File: config.mk
export PLATFORM = ihp-sg13g2
export DESIGN_NAME = mmio_hub_flat
export DESIGN_NICKNAME = d
export VERILOG_FILES = /design/src/rtl/mmio_if.sv /design/src/rtl/mmio_hub.sv /design/src/flat_wrapper.sv
export SDC_FILE = /design/constraint.sdc
export NUM_CORES = 1
export LEC_CHECK = 0
export BUFFER_PORTS_ARGS = -buffer_cell sg13g2_buf_1
export CORE_ASPECT_RATIO = 1.2
export CORE_UTILIZATION = 45
export DETAILED_ROUTE_END_ITERATION = 8
export PLACE_DENSITY_LB_ADDON = 0.2
export SLEW_MARGIN = 20
export SYNTH_ARGS = -nofsm -noshare
export SYNTH_HDL_FRONTEND = slang
export SYNTH_SLANG_ARGS = --single-unit
File: constraint.sdc
create_clock -name clk -period 1.5 [get_ports clk]
set_input_delay 0.15 -clock clk [delete_from_list [all_inputs] [get_ports clk]]
set_output_delay 0.15 -clock clk [all_outputs]
set_load 0.005 [all_outputs]
File: src/rtl/mmio_if.sv
// mmio_if: CPU load/store port plus RAM/VRAM side signals of the MMIO hub.
interface mmio_if;
   logic        load;
   logic        store;
   logic [2:0]  access;
   logic [31:0] addr;
   logic [31:0] data_in;
   logic [31:0] data_out;
   logic [31:0] ram_rdata;
   logic        ram_we;
   logic        vram_we;
   logic [12:0] vram_waddr;
   logic [7:0]  vram_wdata;
   modport master (output load, store, access, addr, data_in, ram_rdata,
                   input data_out, ram_we, vram_we, vram_waddr, vram_wdata);
   modport slave (input load, store, access, addr, data_in, ram_rdata,
                  output data_out, ram_we, vram_we, vram_waddr, vram_wdata);
endinterface

File: src/rtl/mmio_hub.sv
// mmio_hub: MMIO decoder routing CPU accesses to RAM, VRAM, keyboard FIFO, timer and LEDs.
// Define MMIO_TIMER_IRQ_EN to build the timer compare register, status and interrupt.
module mmio_hub #(
   parameter int          KBD_DEPTH = 16,
   parameter int          LED_W     = 32,
   parameter int          TICK_DIV  = 50,
   parameter logic [31:0] VRAM_BASE = 32'hFBAD0000,
   parameter int          VRAM_SIZE = 4800
) (
   input  logic             clk,
   input  logic             rst_n,
   mmio_if.slave            bus,
   input  logic             kbd_valid,
   input  logic [7:0]       kbd_byte,
   output logic [LED_W-1:0] led_data,
   output logic             timer_irq
);
   localparam int AW = $clog2(KBD_DEPTH);
   localparam int CW = AW + 1;
   localparam int PW = $clog2(TICK_DIV + 1);
   logic          is_b, is_w, is_sb;
   logic          kbd_data_rd, kbd_stat_rd, cnt_rd, cnt_wr, led_wr, vram_hit;
   logic          cmp_rd, cmp_wr, tstat_rd, match;
   logic [31:0]   vram_off, cnt_ext;
   logic          empty, full, pop, push, ovf_set, tick;
   logic [7:0]    kbd_stat;
   logic [AW-1:0] wp_q, wp_d, rp_q, rp_d;
   logic [CW-1:0] count_q, count_d;
   logic          ovf_q, ovf_d;
   logic [PW-1:0] pre_q, pre_d;
   logic [31:0]   cnt_q, cnt_d, cmp_q;
   logic [LED_W-1:0] led_q, led_d;
   logic [7:0]    mem_q [KBD_DEPTH];
   assign is_b        = bus.access == 3'b000 || bus.access == 3'b100;
   assign is_w        = bus.access == 3'b010;
   assign is_sb       = bus.access == 3'b000;
   assign kbd_data_rd = bus.load & is_b & (bus.addr == 32'hFBADBEEF);
   assign kbd_stat_rd = bus.load & is_b & (bus.addr == 32'hFBADBEEE);
   assign cnt_rd      = bus.load & is_w & (bus.addr == 32'hFBADBEDF);
   assign cnt_wr      = bus.store & is_w & (bus.addr == 32'hFBADBEDF);
   assign led_wr      = bus.store & is_w & (bus.addr == 32'hFBADC0FE);
   assign vram_off    = bus.addr - VRAM_BASE;
   assign vram_hit    = bus.store & is_sb & (bus.addr >= VRAM_BASE) & (vram_off < 32'(VRAM_SIZE));
   assign bus.vram_we    = vram_hit;
   assign bus.vram_waddr = vram_off[12:0];
   assign bus.vram_wdata = bus.data_in[7:0];
   assign bus.ram_we     = bus.store & ~(cnt_wr | cmp_wr | led_wr | vram_hit);
   assign led_data       = led_q;
   // A pop only happens on a non-empty FIFO; a push into a full FIFO needs a same-cycle pop.
   assign empty   = count_q == '0;
   assign full    = count_q == CW'(KBD_DEPTH);
   assign pop     = kbd_data_rd & ~empty;
   assign push    = kbd_valid & (~full | pop);
   assign ovf_set = kbd_valid & full & ~pop;
   assign cnt_ext = 32'(count_q);
   assign kbd_stat = {(cnt_ext > 32'd63) ? 6'd63 : cnt_ext[5:0], ovf_q, ~empty};
   assign tick    = pre_q == PW'(TICK_DIV - 1);
   always_comb begin
      wp_d    = push ? wp_q + 1'b1 : wp_q;
      rp_d    = pop ? rp_q + 1'b1 : rp_q;
      count_d = count_q + CW'(push) - CW'(pop);
      ovf_d   = ovf_set | (ovf_q & ~kbd_stat_rd);
      pre_d   = (cnt_wr | tick) ? '0 : pre_q + 1'b1;
      cnt_d   = cnt_wr ? bus.data_in : tick ? cnt_q + 32'd1 : cnt_q;
      led_d   = led_wr ? bus.data_in[LED_W-1:0] : led_q;
   end
   always_comb begin
      bus.data_out = bus.ram_rdata;
      if (kbd_data_rd)   bus.data_out = {24'b0, empty ? 8'h00 : mem_q[rp_q]};
      else if (kbd_stat_rd) bus.data_out = {24'b0, kbd_stat};
      else if (cnt_rd)   bus.data_out = cnt_q;
      else if (cmp_rd)   bus.data_out = cmp_q;
      else if (tstat_rd) bus.data_out = {31'b0, match};
   end
   always_ff @(posedge clk or negedge rst_n) begin
      if (!rst_n) begin
         wp_q    <= '0;
         rp_q    <= '0;
         count_q <= '0;
         ovf_q   <= 1'b0;
         pre_q   <= '0;
         cnt_q   <= '0;
         led_q   <= '0;
      end else begin
         wp_q    <= wp_d;
         rp_q    <= rp_d;
         count_q <= count_d;
         ovf_q   <= ovf_d;
         pre_q   <= pre_d;
         cnt_q   <= cnt_d;
         led_q   <= led_d;
      end
   end
   always_ff @(posedge clk) if (push) mem_q[wp_q] <= kbd_byte;
`ifdef MMIO_TIMER_IRQ_EN
   logic [31:0] cmp_d;
   logic        match_q, match_d;
   assign cmp_rd   = bus.load & is_w & (bus.addr == 32'hFBADBED8);
   assign cmp_wr   = bus.store & is_w & (bus.addr == 32'hFBADBED8);
   assign tstat_rd = bus.load & is_w & (bus.addr == 32'hFBADBED4);
   assign match    = match_q;
   assign timer_irq = match_q;
   // A same-cycle match set wins over the clear-on-read.
   always_comb begin
      cmp_d   = cmp_wr ? bus.data_in : cmp_q;
      match_d = (~cnt_wr & tick & (cnt_q + 32'd1 == cmp_q)) | (match_q & ~tstat_rd);
   end
   always_ff @(posedge clk or negedge rst_n) begin
      if (!rst_n) begin
         cmp_q   <= 32'hFFFFFFFF;
         match_q <= 1'b0;
      end else begin
         cmp_q   <= cmp_d;
         match_q <= match_d;
      end
   end
`else
   assign cmp_rd    = 1'b0;
   assign cmp_wr    = 1'b0;
   assign tstat_rd  = 1'b0;
   assign match     = 1'b0;
   assign cmp_q     = 32'hFFFFFFFF;
   assign timer_irq = 1'b0;
`endif
endmodule

File: src/flat_wrapper.sv
// flat-port wrapper written by rule: the top's interface ports become plain ports
module mmio_hub_flat 
#(
   parameter int          KBD_DEPTH = 16,
   parameter int          LED_W     = 32,
   parameter int          TICK_DIV  = 50,
   parameter logic [31:0] VRAM_BASE = 32'hFBAD0000,
   parameter int          VRAM_SIZE = 4800
)
  (clk, rst_n, kbd_valid, kbd_byte, led_data, timer_irq, bus_load, bus_store, bus_access, bus_addr, bus_data_in, bus_ram_rdata, bus_data_out, bus_ram_we, bus_vram_we, bus_vram_waddr, bus_vram_wdata);
  mmio_if bus_i ();
  input  logic clk;
  input  logic rst_n;
  input  logic kbd_valid;
  input  logic [7:0] kbd_byte;
  output logic [LED_W-1:0] led_data;
  output logic timer_irq;
  input wire logic [$bits(bus_i.load)-1:0] bus_load;
  input wire logic [$bits(bus_i.store)-1:0] bus_store;
  input wire logic [$bits(bus_i.access)-1:0] bus_access;
  input wire logic [$bits(bus_i.addr)-1:0] bus_addr;
  input wire logic [$bits(bus_i.data_in)-1:0] bus_data_in;
  input wire logic [$bits(bus_i.ram_rdata)-1:0] bus_ram_rdata;
  output wire logic [$bits(bus_i.data_out)-1:0] bus_data_out;
  output wire logic [$bits(bus_i.ram_we)-1:0] bus_ram_we;
  output wire logic [$bits(bus_i.vram_we)-1:0] bus_vram_we;
  output wire logic [$bits(bus_i.vram_waddr)-1:0] bus_vram_waddr;
  output wire logic [$bits(bus_i.vram_wdata)-1:0] bus_vram_wdata;
  assign bus_i.load = bus_load;
  assign bus_i.store = bus_store;
  assign bus_i.access = bus_access;
  assign bus_i.addr = bus_addr;
  assign bus_i.data_in = bus_data_in;
  assign bus_i.ram_rdata = bus_ram_rdata;
  assign bus_data_out = bus_i.data_out;
  assign bus_ram_we = bus_i.ram_we;
  assign bus_vram_we = bus_i.vram_we;
  assign bus_vram_waddr = bus_i.vram_waddr;
  assign bus_vram_wdata = bus_i.vram_wdata;
  mmio_hub #(.KBD_DEPTH(KBD_DEPTH), .LED_W(LED_W), .TICK_DIV(TICK_DIV), .VRAM_BASE(VRAM_BASE), .VRAM_SIZE(VRAM_SIZE)) u_core (.clk(clk), .rst_n(rst_n), .bus(bus_i), .kbd_valid(kbd_valid), .kbd_byte(kbd_byte), .led_data(led_data), .timer_irq(timer_irq));
endmodule
# [Yosys cells after proc, flatten, opt, wreduce, memory -nomap -nowiden]
# Memory sizes are Yosys's and may differ from the RTL's.
# Cells that the tools add are included.
[classes] n_addsub=7 order_cmp=3 eq_ne=8 n_mux=10 n_bitwise=27 n_reduce_logical=4
[op_table] cell="$mux W32" count=5
[op_table] cell="$eq A32 B32 Y1 const B" count=4
[op_table] cell="$add A32 B1 Y32 const B" count=1
[op_table] cell="$ge A32 B32 Y1 const B" count=1
[op_table] cell="$lt A32 B13 Y1 const B" count=1
[op_table] cell="$sub A32 B32 Y32 const B" count=1
[op_table] cell="$and A1 B1 Y1" count=17
[op_table] cell="$mux W6" count=2
[op_table] cell="$add A4 B1 Y4 const B" count=2
[op_table] cell="$mux W8" count=1
[op_table] cell="$add A6 B1 Y6 const B" count=1
[op_table] cell="$eq A6 B6 Y1 const B" count=1
[op_table] cell="$gt A5 B6 Y1 const B" count=1
[op_table] cell="$add A5 B1 Y5" count=1
[op_table] cell="$eq A5 B5 Y1 const B" count=1
[op_table] cell="$logic_not A5 Y1" count=1
[op_table] cell="$not A1 Y1" count=5
[op_table] cell="$or A1 B1 Y1" count=5
[op_table] cell="$sub A5 B1 Y5" count=1
[op_table] cell="$eq A3 B2 Y1 const B" count=1
[op_table] cell="$eq A3 B3 Y1 const B" count=1
[op_table] cell="$logic_not A3 Y1" count=1
[op_table] cell="$mux W1" count=2
[op_table] cell="$reduce_bool A2 Y1" count=1
[op_table] cell="$logic_or A1 B1 Y1" count=1
[totals] regBits=84 ram_bits=128 inputBits=112 out_inout_bits=88 wordCells=67 mem_count=1
[mem_list] name="u_core.mem_q" depth=16 word_bits=8 rd=1 rd_clocked_by_memory_dff=0 wr=1 line="mmio_hub.sv:33" text="logic [7:0] mem_q [KBD_DEPTH];"

# [Longest topological paths before layout]
# Gate-level depths: netlist (run 1).
[logic_depth] ltp_word=9 depth_mapped=9 mapped_depth_nobuf=6

# [Least setup slack after synthesis (run 1)]
# OpenSTA, ideal clock, no wires.
[synth_path] path_type="flip-flop to output port" start="register u_core.rp_q[0]" end="output port bus_data_out[0]" t_arrival_ns=1.350 required_ns=1.350 setup_slack_ns=0.000 stages_incl_launch_ff=7 n_path_buf=2 path_cell_list="dfrbpq_1 -> buf_2 -> buf_1 -> mux4_1 -> a221oi_1 -> a21oi_1 -> mux2_1"
[synth_via] elab_chain_cells=3
[synth_lines] element="start: declaration" line="mmio_hub.sv:27" text="logic [AW-1:0] wp_q, wp_d, rp_q, rp_d;"
[synth_lines] element="start signal: assignment" line="mmio_hub.sv:86" text="rp_q <= rp_d;"
[synth_lines] element="$mem_v2 Z16 W8"
[synth_lines] element="$mux W8" line="mmio_hub.sv:69" text="if (kbd_data_rd) bus.data_out = {24'b0, empty ? 8'h00 : mem_q[rp_q]};"
[synth_lines] element="$mux W32" line="mmio_hub.sv:69"
[synth_lines] element="end: declaration" line="flat_wrapper.sv:24" text="output wire logic [$bits(bus_i.data_out)-1:0] bus_data_out;"
# No other way between the ends.

# [Worst setup path after layout (run 1)]
[layout_path] start="register u_core.rp_q[0]" end="output port bus_data_out[2]"
# Same word-level chain as after synthesis.

==> results of run 1 <==
## metrics by stage
step           setup TNS, ns  power, mW  util [%]
2_1_floorplan              0       12.4         -
3_3_place_gp          -24.72       13.2      54.3
3_5_place_dp          -25.79       13.3      54.3
4_1_cts                -4.23       17.9      59.1
5_1_grt               -19.81       18.5      61.1
6_report               -3.99       17.9      61.1
## power breakdown
part           internal (mW)  switching (mW)  total, mW
Combinational           1.69            1.02       2.71
Sequential              9.94           0.652       10.6
Clock                   2.95            1.61       4.56
## area by class of cell
cell class	count	area, um2	share of cell area, %
multi-input combinational	594	8460	32.8
sequential	212	10400	40.2
tie	129	936	3.62
clock inverter	1	10.9	0.0421
clock buffer	33	1390	5.37
inverter	13	70.8	0.274
timing repair buffer	414	4580	17.7
## worst max-delay path: cells and delay by family (launching register included)
kind | cells | cell delay, ns
compound gates | 3 | 0.44
buf+inv | 3 | 0.28
mux | 1 | 0.23
flops | 1 | 0.20
simple gates | 1 | 0.10
## registers in the layout, summed over array words and instances (netlist names)
register         flops
u_core.pre_q         6
u_core.led_data     32
u_core.rp_q          4
u_core.count_q       5
u_core.mem_q       128
u_core.wp_q          4
u_core.cnt_q        32
u_core.ovf_q         1
## repair_timing
item / 4_1_cts / 5_1_grt
setup buffers: 14 / 15
pin swaps: 36 / 41
gates resized for setup: 84 / 100
gates cloned: 0 / 0
endpoints found under the setup margin: 33 / 198
## logic make-up (layout without fill, tap and decap cells)
family                    Yosys count  in the layout  synth area share, %
and+or+nand+nor                   252            252                 11.3
DFF                               212            212                 53.2
muxes                             201            201                 22.0
buffers and inverters             124            461                 5.13
AOI/OAI and AO/OA                  92             92                 4.69
xor gates and xnor gates           49             49                 3.64
other                               2            129               0.0744
## cell usage in the layout (no fill, tap or decap), types with 2 or more instances in the layout
| cell type | synthesis | routed |
|---|---|---|
| sg13g2_mux2_1 | 169 | 169 |
| sg13g2_o21ai_1 | 5 | 5 |
| sg13g2_and3_1 | 7 | 6 |
| sg13g2_a21oi_2 | 0 | 25 |
| sg13g2_nor4_1 | 9 | 5 |
| sg13g2_nand2_2 | 0 | 40 |
| sg13g2_nand3_1 | 32 | 32 |
| sg13g2_a221oi_1 | 7 | 7 |
| sg13g2_buf_8 | 0 | 43 |
| sg13g2_buf_16 | 0 | 46 |
| sg13g2_dfrbpq_1 | 212 | 211 |
| sg13g2_nor4_2 | 2 | 6 |
| sg13g2_nand3b_1 | 2 | 2 |
| sg13g2_nor3_1 | 13 | 12 |
| sg13g2_nor2b_1 | 7 | 6 |
| sg13g2_nand4_1 | 19 | 19 |
| sg13g2_tiehi | 1 | 128 |
| sg13g2_nand2_1 | 82 | 42 |
| sg13g2_a22oi_1 | 22 | 22 |
| sg13g2_nand2b_1 | 10 | 10 |
| sg13g2_buf_1 | 84 | 281 |
| sg13g2_xnor2_1 | 21 | 21 |
| sg13g2_mux4_1 | 32 | 32 |
| sg13g2_a21oi_1 | 57 | 32 |
| sg13g2_and4_1 | 6 | 5 |
| sg13g2_xor2_1 | 28 | 28 |
| sg13g2_buf_2 | 13 | 54 |
| sg13g2_nor2_1 | 48 | 48 |
| sg13g2_buf_4 | 14 | 23 |
| sg13g2_or4_1 | 2 | 2 |
| sg13g2_and2_1 | 8 | 7 |
| sg13g2_or2_1 | 4 | 4 |
| sg13g2_inv_1 | 13 | 13 |
## worst max path at each step
stage | endpoint
after floorplan | bus_data_out[1]
after global placement | u_core.mem_q[2][4]$_DFFE_PP_
after detailed placement | bus_data_out[12]
after CTS | bus_data_out[4]
after global routing | bus_data_out[4]
final | bus_data_out[2]
## per-layer routing
layer   track usage, %  wire (um)  up-vias
Metal5               0          0        -
Metal4          0.0594        711        0
Metal3            14.7      18900       95
Metal2            22.3      22200     3700
Metal1               -          -     4299
==> flow_metrics.tcl, run 1 <==
set metrics [dict create \
    outcome "finished with violations" \
    violations "setup timing" \
    wirelength_mm 41.8 \
    ctsRootBufferMaster "sg13g2_buf_8" \
    io_buffer_count 198 \
    crit_type "flip-flop to output pin" \
    crit_path_cell_trace "buf_16 > buf_16 > mux4_1 > a22oi_1 > nand2_2 > a22oi_1 > a221oi_1 > buf_1" \
    ff_to_ff_path_depth 8 \
    cts_tree "done" \
    route.detailed.vias_per_inst 5.80 \
    min_delay_path_depth 3 \
    fin_worst_skew_ns 0.00443 \
    synthTopCellsByArea "sg13g2_dfrbpq_1 53%, sg13g2_mux2_1 16%, sg13g2_mux4_1 6.2%" \
    die_width_um 225 \
    floorplan.initialDensity_pct 46.2 \
    num_antenna_cells 0 \
    design.die.area_um2 59200 \
    rows 59 \
    hp-class "input port to flip-flop" \
    layout.nets 1508 \
    final_instance_area_um2 25800 \
    final_critical_path_setup_slack_ns -0.202 \
    dpl-instance-area_um2 23000 \
    holdCritStartpoint "bus_data_in[13]" \
    number_of_distinct_library_cell_variants_in_the_gate_level_netlist_after_synthesis 32 \
    final.min_clock_period_ns 1.70 \
    maxCapViolations 0 \
    critPathLaunch "u_core.rp_q[0]$_DFFE_PN0P_" \
    timing.final.setup_violations 33 \
    cts_max_level 2 \
    detail_route.wl_per_cell_um 29.9 \
    detailedPlacementHpwl_mm 32.8 \
    worst_setup_path_end_kind "output pin" \
    clk-insertion-delay-late_ns 0.30 \
    cts_buffer_depth 3 \
    syn_area_um2 19500 \
    die-height_um 263 \
    final_hold_viol_count 0 \
    synth.avg_cell_area_um2 20.9 \
    clock.fmax_mhz 587 \
    start_kind "flip-flop" \
    worst_margin_pin_slew_ns 0.249 \
    placer_congestion 0.558 \
    drt_iter0_markers 383 \
    grt_first_pass_wirelength_mm 62.3 \
    grt_antenna_before_repair 0 \
    layoutNonFillerInstCount 1396 \
    leakagePower_nw 1230 \
    route.vias.total 8094 \
    boundaryPins 200 \
    fill_cells 2104 \
    dominantRegCellSynth "sg13g2_dfrbpq_1" \
    setup_repair_after_global_routing_missed_its_margin "true" \
    synth.most_common_cell "sg13g2_dfrbpq_1" \
    netlist.area_leader.share_pct 53.2 \
    route.antenna.remaining_nets 0 \
    global_route_usage_over_all_layers_pct 9.06 \
    power.density_cell_area_nw_per_um2 692 \
    path_max_fanout 8 \
    crit_arrival_ns 1.55 \
    r2r-end "u_core.cnt_q[12]$_DFFE_PN0P_" \
    final_min_period_over_clock_period_pct 113 \
    area_growth_syn_to_layout_pct 32.3 \
    cts_sinks 212 \
    tapcell.inserted 0 \
    crit_required_ns 1.35 \
    min_to "u_core.cnt_q[13]$_DFFE_PN0P_" \
    synth_seq_cells 212 \
    synthDominantAreaCellType "sg13g2_dfrbpq_1" \
    synth-warning-count 1 \
    slew_viol_final 0 \
    netlist_top_cells_count "212 x sg13g2_dfrbpq_1, 169 x sg13g2_mux2_1, 84 x sg13g2_buf_1" \
    grt_pass1_vias 8586 \
    grt_start_max_net_pins 9 \
    synth_sequential_area_ratio_pct 53.2 \
    path_clk_slew_ns 0.03 \
    global_route.overflow_total 0 \
    core-area_um2 42300 \
    worst_voltage_drop_across_the_vdd_grid_mv 10.6 \
    fanout_violations 0 \
    cts_hold_buffers 0 \
    tritoncts.num_buffers 32 \
    post_route_cells_drive_above_1_share_pct 17.5 \
    crit_slowest_cell "sg13g2_mux4_1" \
    dp_slack_ns -0.269 \
    drt_drc_violations_left 0 \
    timing.critical_path.slowest_cell_delay_ns 0.23 \
    placed_cells_incl_taps 1335 \
    firstDrtPassIters 4 \
    worst_reg2reg_startpoint "u_core.pre_q[5]$_DFF_PN0_" \
    reg2reg_setup_slack_ns 0.10 \
    syn-instance-count 932 \
    finalHoldWorstSlack_ns 0.0500 \
    slew_headroom_pct 90.1 \
]
(Power assumes the default switching activity.)
==> inputs of run 2 (changes only) <==
Clock period 1.5 ns to 2 ns, I/O delays scaled along.
==> run 2 against run 1 <==
- the run now ends clean
- combinational power decreased by 31%
- sequential power decreased by 25%
- cell count decreased by 6.5%
- clock skew increased by 0.0053 ns
- die area unchanged
- first-iteration DRC count decreased by 14%
- worst setup slack improved by 0.35 ns
- largest power group unchanged
==> flow_metrics.tcl, run 2 (synthesis results as in run 1) <==
set metrics [dict create \
    firstDrtPassIters 4 \
    share_seq_of_total_power_pct 60.0 \
    netSwitchingFraction_pct 18.2 \
    power.share.clock_pct 25.9 \
    cts_buffer_depth 3 \
    fin_worst_skew_ns 0.00973 \
    crit_path_cell_trace "buf_4 > buf_2 > mux4_1 > a22oi_1 > nand2_1 > a22oi_1 > a221oi_1 > buf_1" \
    post_route_cells_drive_above_1_share_pct 6.05 \
    num_antenna_cells 0 \
    ctsRootBufferMaster "sg13g2_buf_8" \
    path_max_fanout 8 \
    final_min_period_over_clock_period_pct 92.5 \
    timing.final.setup_violations 0 \
    start_kind "flip-flop" \
    global_route_usage_over_all_layers_pct 8.73 \
    cts_max_level 2 \
    timing.critical_path.mode_cell "sg13g2_a22oi_1" \
    tapcell.inserted 0 \
    boundaryPins 200 \
    path_clk_slew_ns 0.03 \
    grt_first_pass_wirelength_mm 60.1 \
    crit_type "flip-flop to output pin" \
    finalHoldWorstSlack_ns 0.0910 \
    leakagePower_nw 1320 \
    global_route.overflow_total 0 \
    timing.critical_path.slowest_cell_delay_ns 0.26 \
    maxCapViolations 0 \
    cts_tree "done" \
    hp-class "input port to flip-flop" \
    drt_iter0_markers 328 \
    clk-insertion-delay-late_ns 0.30 \
    crit_arrival_ns 1.65 \
    net-switching-power_mw 2.41 \
    grt_start_max_net_pins 9 \
    registers.top_by_ff_count "u_core.mem_q" \
    worst_setup_path_end_kind "output pin" \
    slew_headroom_pct 85.2 \
    reg2reg_setup_slack_ns 0.37 \
    die-height_um 263 \
    crit_slowest_cell "sg13g2_mux4_1" \
    mostFrequentLayoutCell "sg13g2_buf_1" \
    drt_drc_violations_left 0 \
    core-area_um2 42300 \
    detail_route.wl_per_cell_um 30.2 \
    comb_power_share_pct 14.1 \
    slew_viol_final 0 \
    mostFrequentLayoutCells "287 x sg13g2_buf_1, 211 x sg13g2_dfrbpq_1, 169 x sg13g2_mux2_1" \
    design.die.area_um2 59200 \
    route.detailed.vias_per_inst 5.98 \
    final_hold_viol_count 0 \
    detailedPlacementHpwl_mm 31.2 \
    grt_pass1_vias 8324 \
    floorplan.initialDensity_pct 46.2 \
    rows 59 \
    dp_slack_ns -0.128 \
    final_critical_path_setup_slack_ns 0.149 \
    crit_required_ns 1.80 \
    fanout_violations 0 \
    worst_margin_pin_slew_ns 0.371 \
    placer_congestion 0.570 \
    die_width_um 225 \
    design_power_total_mw 13.2 \
    setup_repair_after_global_routing_missed_its_margin "false" \
    cts_sinks 212 \
    power.density_cell_area_nw_per_um2 564 \
    placed_cells_incl_taps 1269 \
    worst_voltage_drop_across_the_vdd_grid_mv 7.97 \
    wirelength_mm 39.4 \
    cellInternalPower_mw 10.8 \
    grt_antenna_before_repair 0 \
    route.vias.total 7805 \
    largest_register_ffs 128 \
    fin_setup_tns_ns 0 \
    outcome "completed" \
    tritoncts.num_buffers 32 \
    route.antenna.remaining_nets 0 \
    final.min_clock_period_ns 1.85 \
    layout.nets 1417 \
    clock.fmax_mhz 540 \
    area_growth_syn_to_layout_pct 20.4 \
    io_buffer_count 198 \
    layoutNonFillerInstCount 1305 \
]
## run 2: cell count changes in the layout (fill, tap and decap cells not counted), sizes merged
cell  previous run  this run
buf            447       356
## run 2: cell type report
class	count	area [um2]
clock buffers	33	1390
clock inverters	1	10.9
fillers	2219	18800
inverters	13	70.8
multi-input cells	594	8150
flip-flops and latches	212	10400
tie cells	129	936
repair buffers	323	2550
## run 2: power groups by stage
| stage | combinational [mW] | sequential, mW | clock [mW] |
|---|---|---|---|
| floorplan | 1.52 | 7.77 | 0 |
| global placement | 1.82 | 7.98 | 0 |
| detailed placement | 1.86 | 7.99 | 0 |
| CTS | 1.87 | 7.95 | 3.46 |
| global route | 2.05 | 8.06 | 3.61 |
| finish | 1.87 | 7.95 | 3.43 |
## run 2: worst paths after layout
check / start / to / depth (start not counted)
max in group asynchronous: rst_n / u_core.cnt_q[2]$_DFFE_PN0P_ / 3
hold / removal: bus_data_in[15] / u_core.cnt_q[15]$_DFFE_PN0P_ / 3
setup / recovery: u_core.rp_q[0]$_DFFE_PN0P_ / bus_data_out[4] / 8
hold reg to reg: u_core.wp_q[2]$_DFFE_PN0P_ / u_core.wp_q[2]$_DFFE_PN0P_ / 1
setup reg to reg: u_core.pre_q[0]$_DFF_PN0_ / u_core.cnt_q[30]$_DFFE_PN0P_ / 8
min in group asynchronous: rst_n / u_core.cnt_q[9]$_DFFE_PN0P_ / 1
## run 2: what timing repair did
item | in CTS | in global routing
endpoints found under the setup margin | 26 | 21
pin swaps | 1 | 2
resized for setup | 2 | 13
hold buffers | 0 | 0
setup buffers | 1 | 1
## run 2: metal layers
layer	vias to the layer above	wire length, um	global-route usage (%)
Metal5	-	0	0
Metal4	0	443	0.104
Metal3	96	18600	14.4
Metal2	3624	20400	21.1
Metal1	4085	-	-
## run 2: through the flow
step / cell area [um2] / util, %
finish: 23500 / 55.6
global route: 23500 / 55.6
CTS: 23400 / 55.4
detailed placement: 22000 / 52.0
global placement: 22000 / 52.0
floorplan: 20400 / -
## run 2: critical path: cells and delay by family, from the launching register on
family | cells | cell delay (ns)
buf+inv | 3 | 0.48
simple gates | 1 | 0.12
compound gates | 3 | 0.28
mux | 1 | 0.26
flops | 1 | 0.19
==> inputs of run 3 (changes only) <==
Settings changed: CORE_MARGIN set to 20, REMOVE_ABC_BUFFERS set to 1.
==> run 3 against run 2 <==
- non-clock buffer count is 7 lower
- global-route usage down 0.65 points
- flip-flop and latch count stayed put
- first-iteration DRC count fell by 13%
- cell area fell by 0.49%
- wire length is 1.1% lower
- clock power hardly changed
- sequential share of layout area is 0.22 points higher
- sequential power about the same
- die area rose by 4.2%
- core utilization shrank 0.27 points
- combinational power decreased by 2%
- largest cell class unchanged
- highest routed layer unchanged
==> flow_metrics.tcl, run 3 (synthesis results as in run 1) <==
set metrics [dict create \
    tritoncts.num_buffers 32 \
    crit_slowest_cell "sg13g2_dfrbpq_1" \
    route.antenna.remaining_nets 0 \
    metal2_track_usage_gr_pct 20.0 \
    fin_worst_skew_ns 0.0110 \
    crit_cells 8 \
    grt_antenna_before_repair 0 \
    cts_sinks 212 \
    slew_viol_final 0 \
    floorplan.initialDensity_pct 46.2 \
    hp-class "input port to flip-flop" \
    placed_cells_incl_taps 1264 \
    rows 59 \
    top_usage_layer "Metal2" \
    worst_margin_pin_slew_ns 0.413 \
    area_growth_syn_to_layout_pct 19.8 \
    global_route.overflow_total 0 \
    layoutNonFillerInstCount 1298 \
    worst_voltage_drop_across_the_vdd_grid_mv 4.85 \
    critical_path.n_buffers_inverters 3 \
    ff_to_ff_path_depth 8 \
    path_clk_slew_ns 0.03 \
    detailedPlacementHpwl_mm 31.5 \
    final_min_period_over_clock_period_pct 93.8 \
    slew_headroom_pct 83.5 \
    firstDrtPassIters 4 \
    grt_pass1_vias 8073 \
    dpl-instance-area_um2 21900 \
    timing.final.setup_violations 0 \
    use_metal4_pct 0.0625 \
    maxCapViolations 0 \
    route.detailed.vias_per_inst 5.82 \
    wl_metal4_um 464 \
    design_power_total_mw 13.2 \
    clk-insertion-delay-late_ns 0.30 \
    mostFrequentLayoutCell "sg13g2_buf_1" \
    crit_required_ns 1.80 \
    io_buffer_count 198 \
    cts_tree "done" \
    drt_iter0_markers 287 \
    ctsRootBufferMaster "sg13g2_buf_8" \
    crit_arrival_ns 1.68 \
    timing.critical_path.slowest_cell_delay_ns 0.28 \
    crit_type "flip-flop to output pin" \
    min_delay_path_depth 3 \
    detail_route.wl_per_cell_um 30.1 \
    crit_path_cell_trace "buf_2 > buf_2 > mux4_1 > a22oi_1 > nand2_1 > a22oi_1 > a221oi_1 > buf_1" \
    die_width_um 230 \
    largest_register_ffs 128 \
    die-height_um 268 \
    mostFrequentLayoutCells "281 x sg13g2_buf_1, 211 x sg13g2_dfrbpq_1, 169 x sg13g2_mux2_1" \
    boundaryPins 200 \
    finalHoldWorstSlack_ns 0.0938 \
    final_instance_area_um2 23400 \
    post_route_cells_drive_above_1_share_pct 5.78 \
    fin_setup_tns_ns 0 \
    clock.fmax_mhz 533 \
    wirelength_metal2_mm 21.0 \
    drt_drc_violations_left 0 \
    leakagePower_nw 1330 \
    fanout_violations 0 \
    num_antenna_cells 0 \
    layout.nets 1410 \
    critical_path.top_delay_family "buffers and inverters" \
    grt_start_max_net_pins 9 \
    grt_first_pass_wirelength_mm 58.3 \
    wirelength_mm 39.0 \
    placer_congestion 0.473 \
    global_route_usage_over_all_layers_pct 8.08 \
    worst_setup_path_end_kind "output pin" \
    outcome "completed" \
    final.min_clock_period_ns 1.88 \
    tapcell.inserted 0 \
    registers.top_by_ff_count "u_core.mem_q" \
    cts_max_level 2 \
    cts_buffer_depth 3 \
    route.vias.total 7558 \
    final_hold_viol_count 0 \
    core-area_um2 42300 \
    setup_repair_after_global_routing_missed_its_margin "false" \
    metal3_wirelength_mm 17.5 \
    path_max_fanout 6 \
    start_kind "flip-flop" \
    power.density_cell_area_nw_per_um2 565 \
    groute.layer.metal3.usage_pct 12.9 \
    design.die.area_um2 61700 \
]
run 3: what timing repair did:
item / CTS / global route
endpoints found under the setup margin: 2 / 8
setup buffers: 0 / 0
pin swaps: 0 / 0
gates resized for setup: 3 / 7
hold buffers: 0 / 0
run 3: final cells by class:
class | count | area [um2]
Timing Repair Buffer | 316 | 2440
Clock inverter | 1 | 10.9
Multi-Input combinational cell | 594 | 8140
Tie cell | 129 | 936
Fill cell | 2216 | 18900
Inverter | 13 | 70.8
Sequential cell | 212 | 10400
Clock buffer | 33 | 1390
run 3: power by group:
group	switching [mW]	internal [mW]	total [mW]
Clock	1.22	2.21	3.43
Combinational	0.671	1.16	1.83
Sequential	0.496	7.46	7.95
Total	2.38	10.8	13.2
run 3: per-layer routing:
layer | part of all wire [%] | vias up
Metal3 | 45 | 73
Metal1 | - | 4082
Metal4 | 1.2 | 0
Metal2 | 54 | 3403
Metal5 | 0 | -
run 3: worst paths after layout:
path                                                  from                               to  slack, ns
worst max-delay path            u_core.rp_q[1]$_DFFE_PN0P_                  bus_data_out[4]       0.12
worst min register to register  u_core.wp_q[2]$_DFFE_PN0P_       u_core.wp_q[2]$_DFFE_PN0P_       0.28
min in group asynchronous                            rst_n  u_core.led_data[23]$_DFFE_PN0P_       0.21
worst min-delay path                       bus_data_in[26]     u_core.cnt_q[26]$_DFFE_PN0P_       0.09
max in group asynchronous                            rst_n       u_core.wp_q[1]$_DFFE_PN0P_       1.23
worst max register to register   u_core.pre_q[0]$_DFF_PN0_     u_core.cnt_q[26]$_DFFE_PN0P_       0.37
run 3: tightest hold or removal path: cells and delay by family:
| kind | cells | cell delay [ns] |
|---|---|---|
| AND/OR/NAND/NOR | 1 | 0.06 |
| buffers and inverters | 1 | 0.07 |
| AO/OA/AOI/OAI | 1 | 0.03 |
run 3: per-stage QoR:
| stage | worst slack [ns] | util (%) |
|---|---|---|
| floorplan | -1.24 | - |
| global placement | 0.138 | 51.8 |
| detailed placement | 0.0748 | 51.8 |
| CTS | -0.00945 | 55.2 |
| global route | 0.00193 | 55.3 |
| finish | 0.124 | 55.3 |
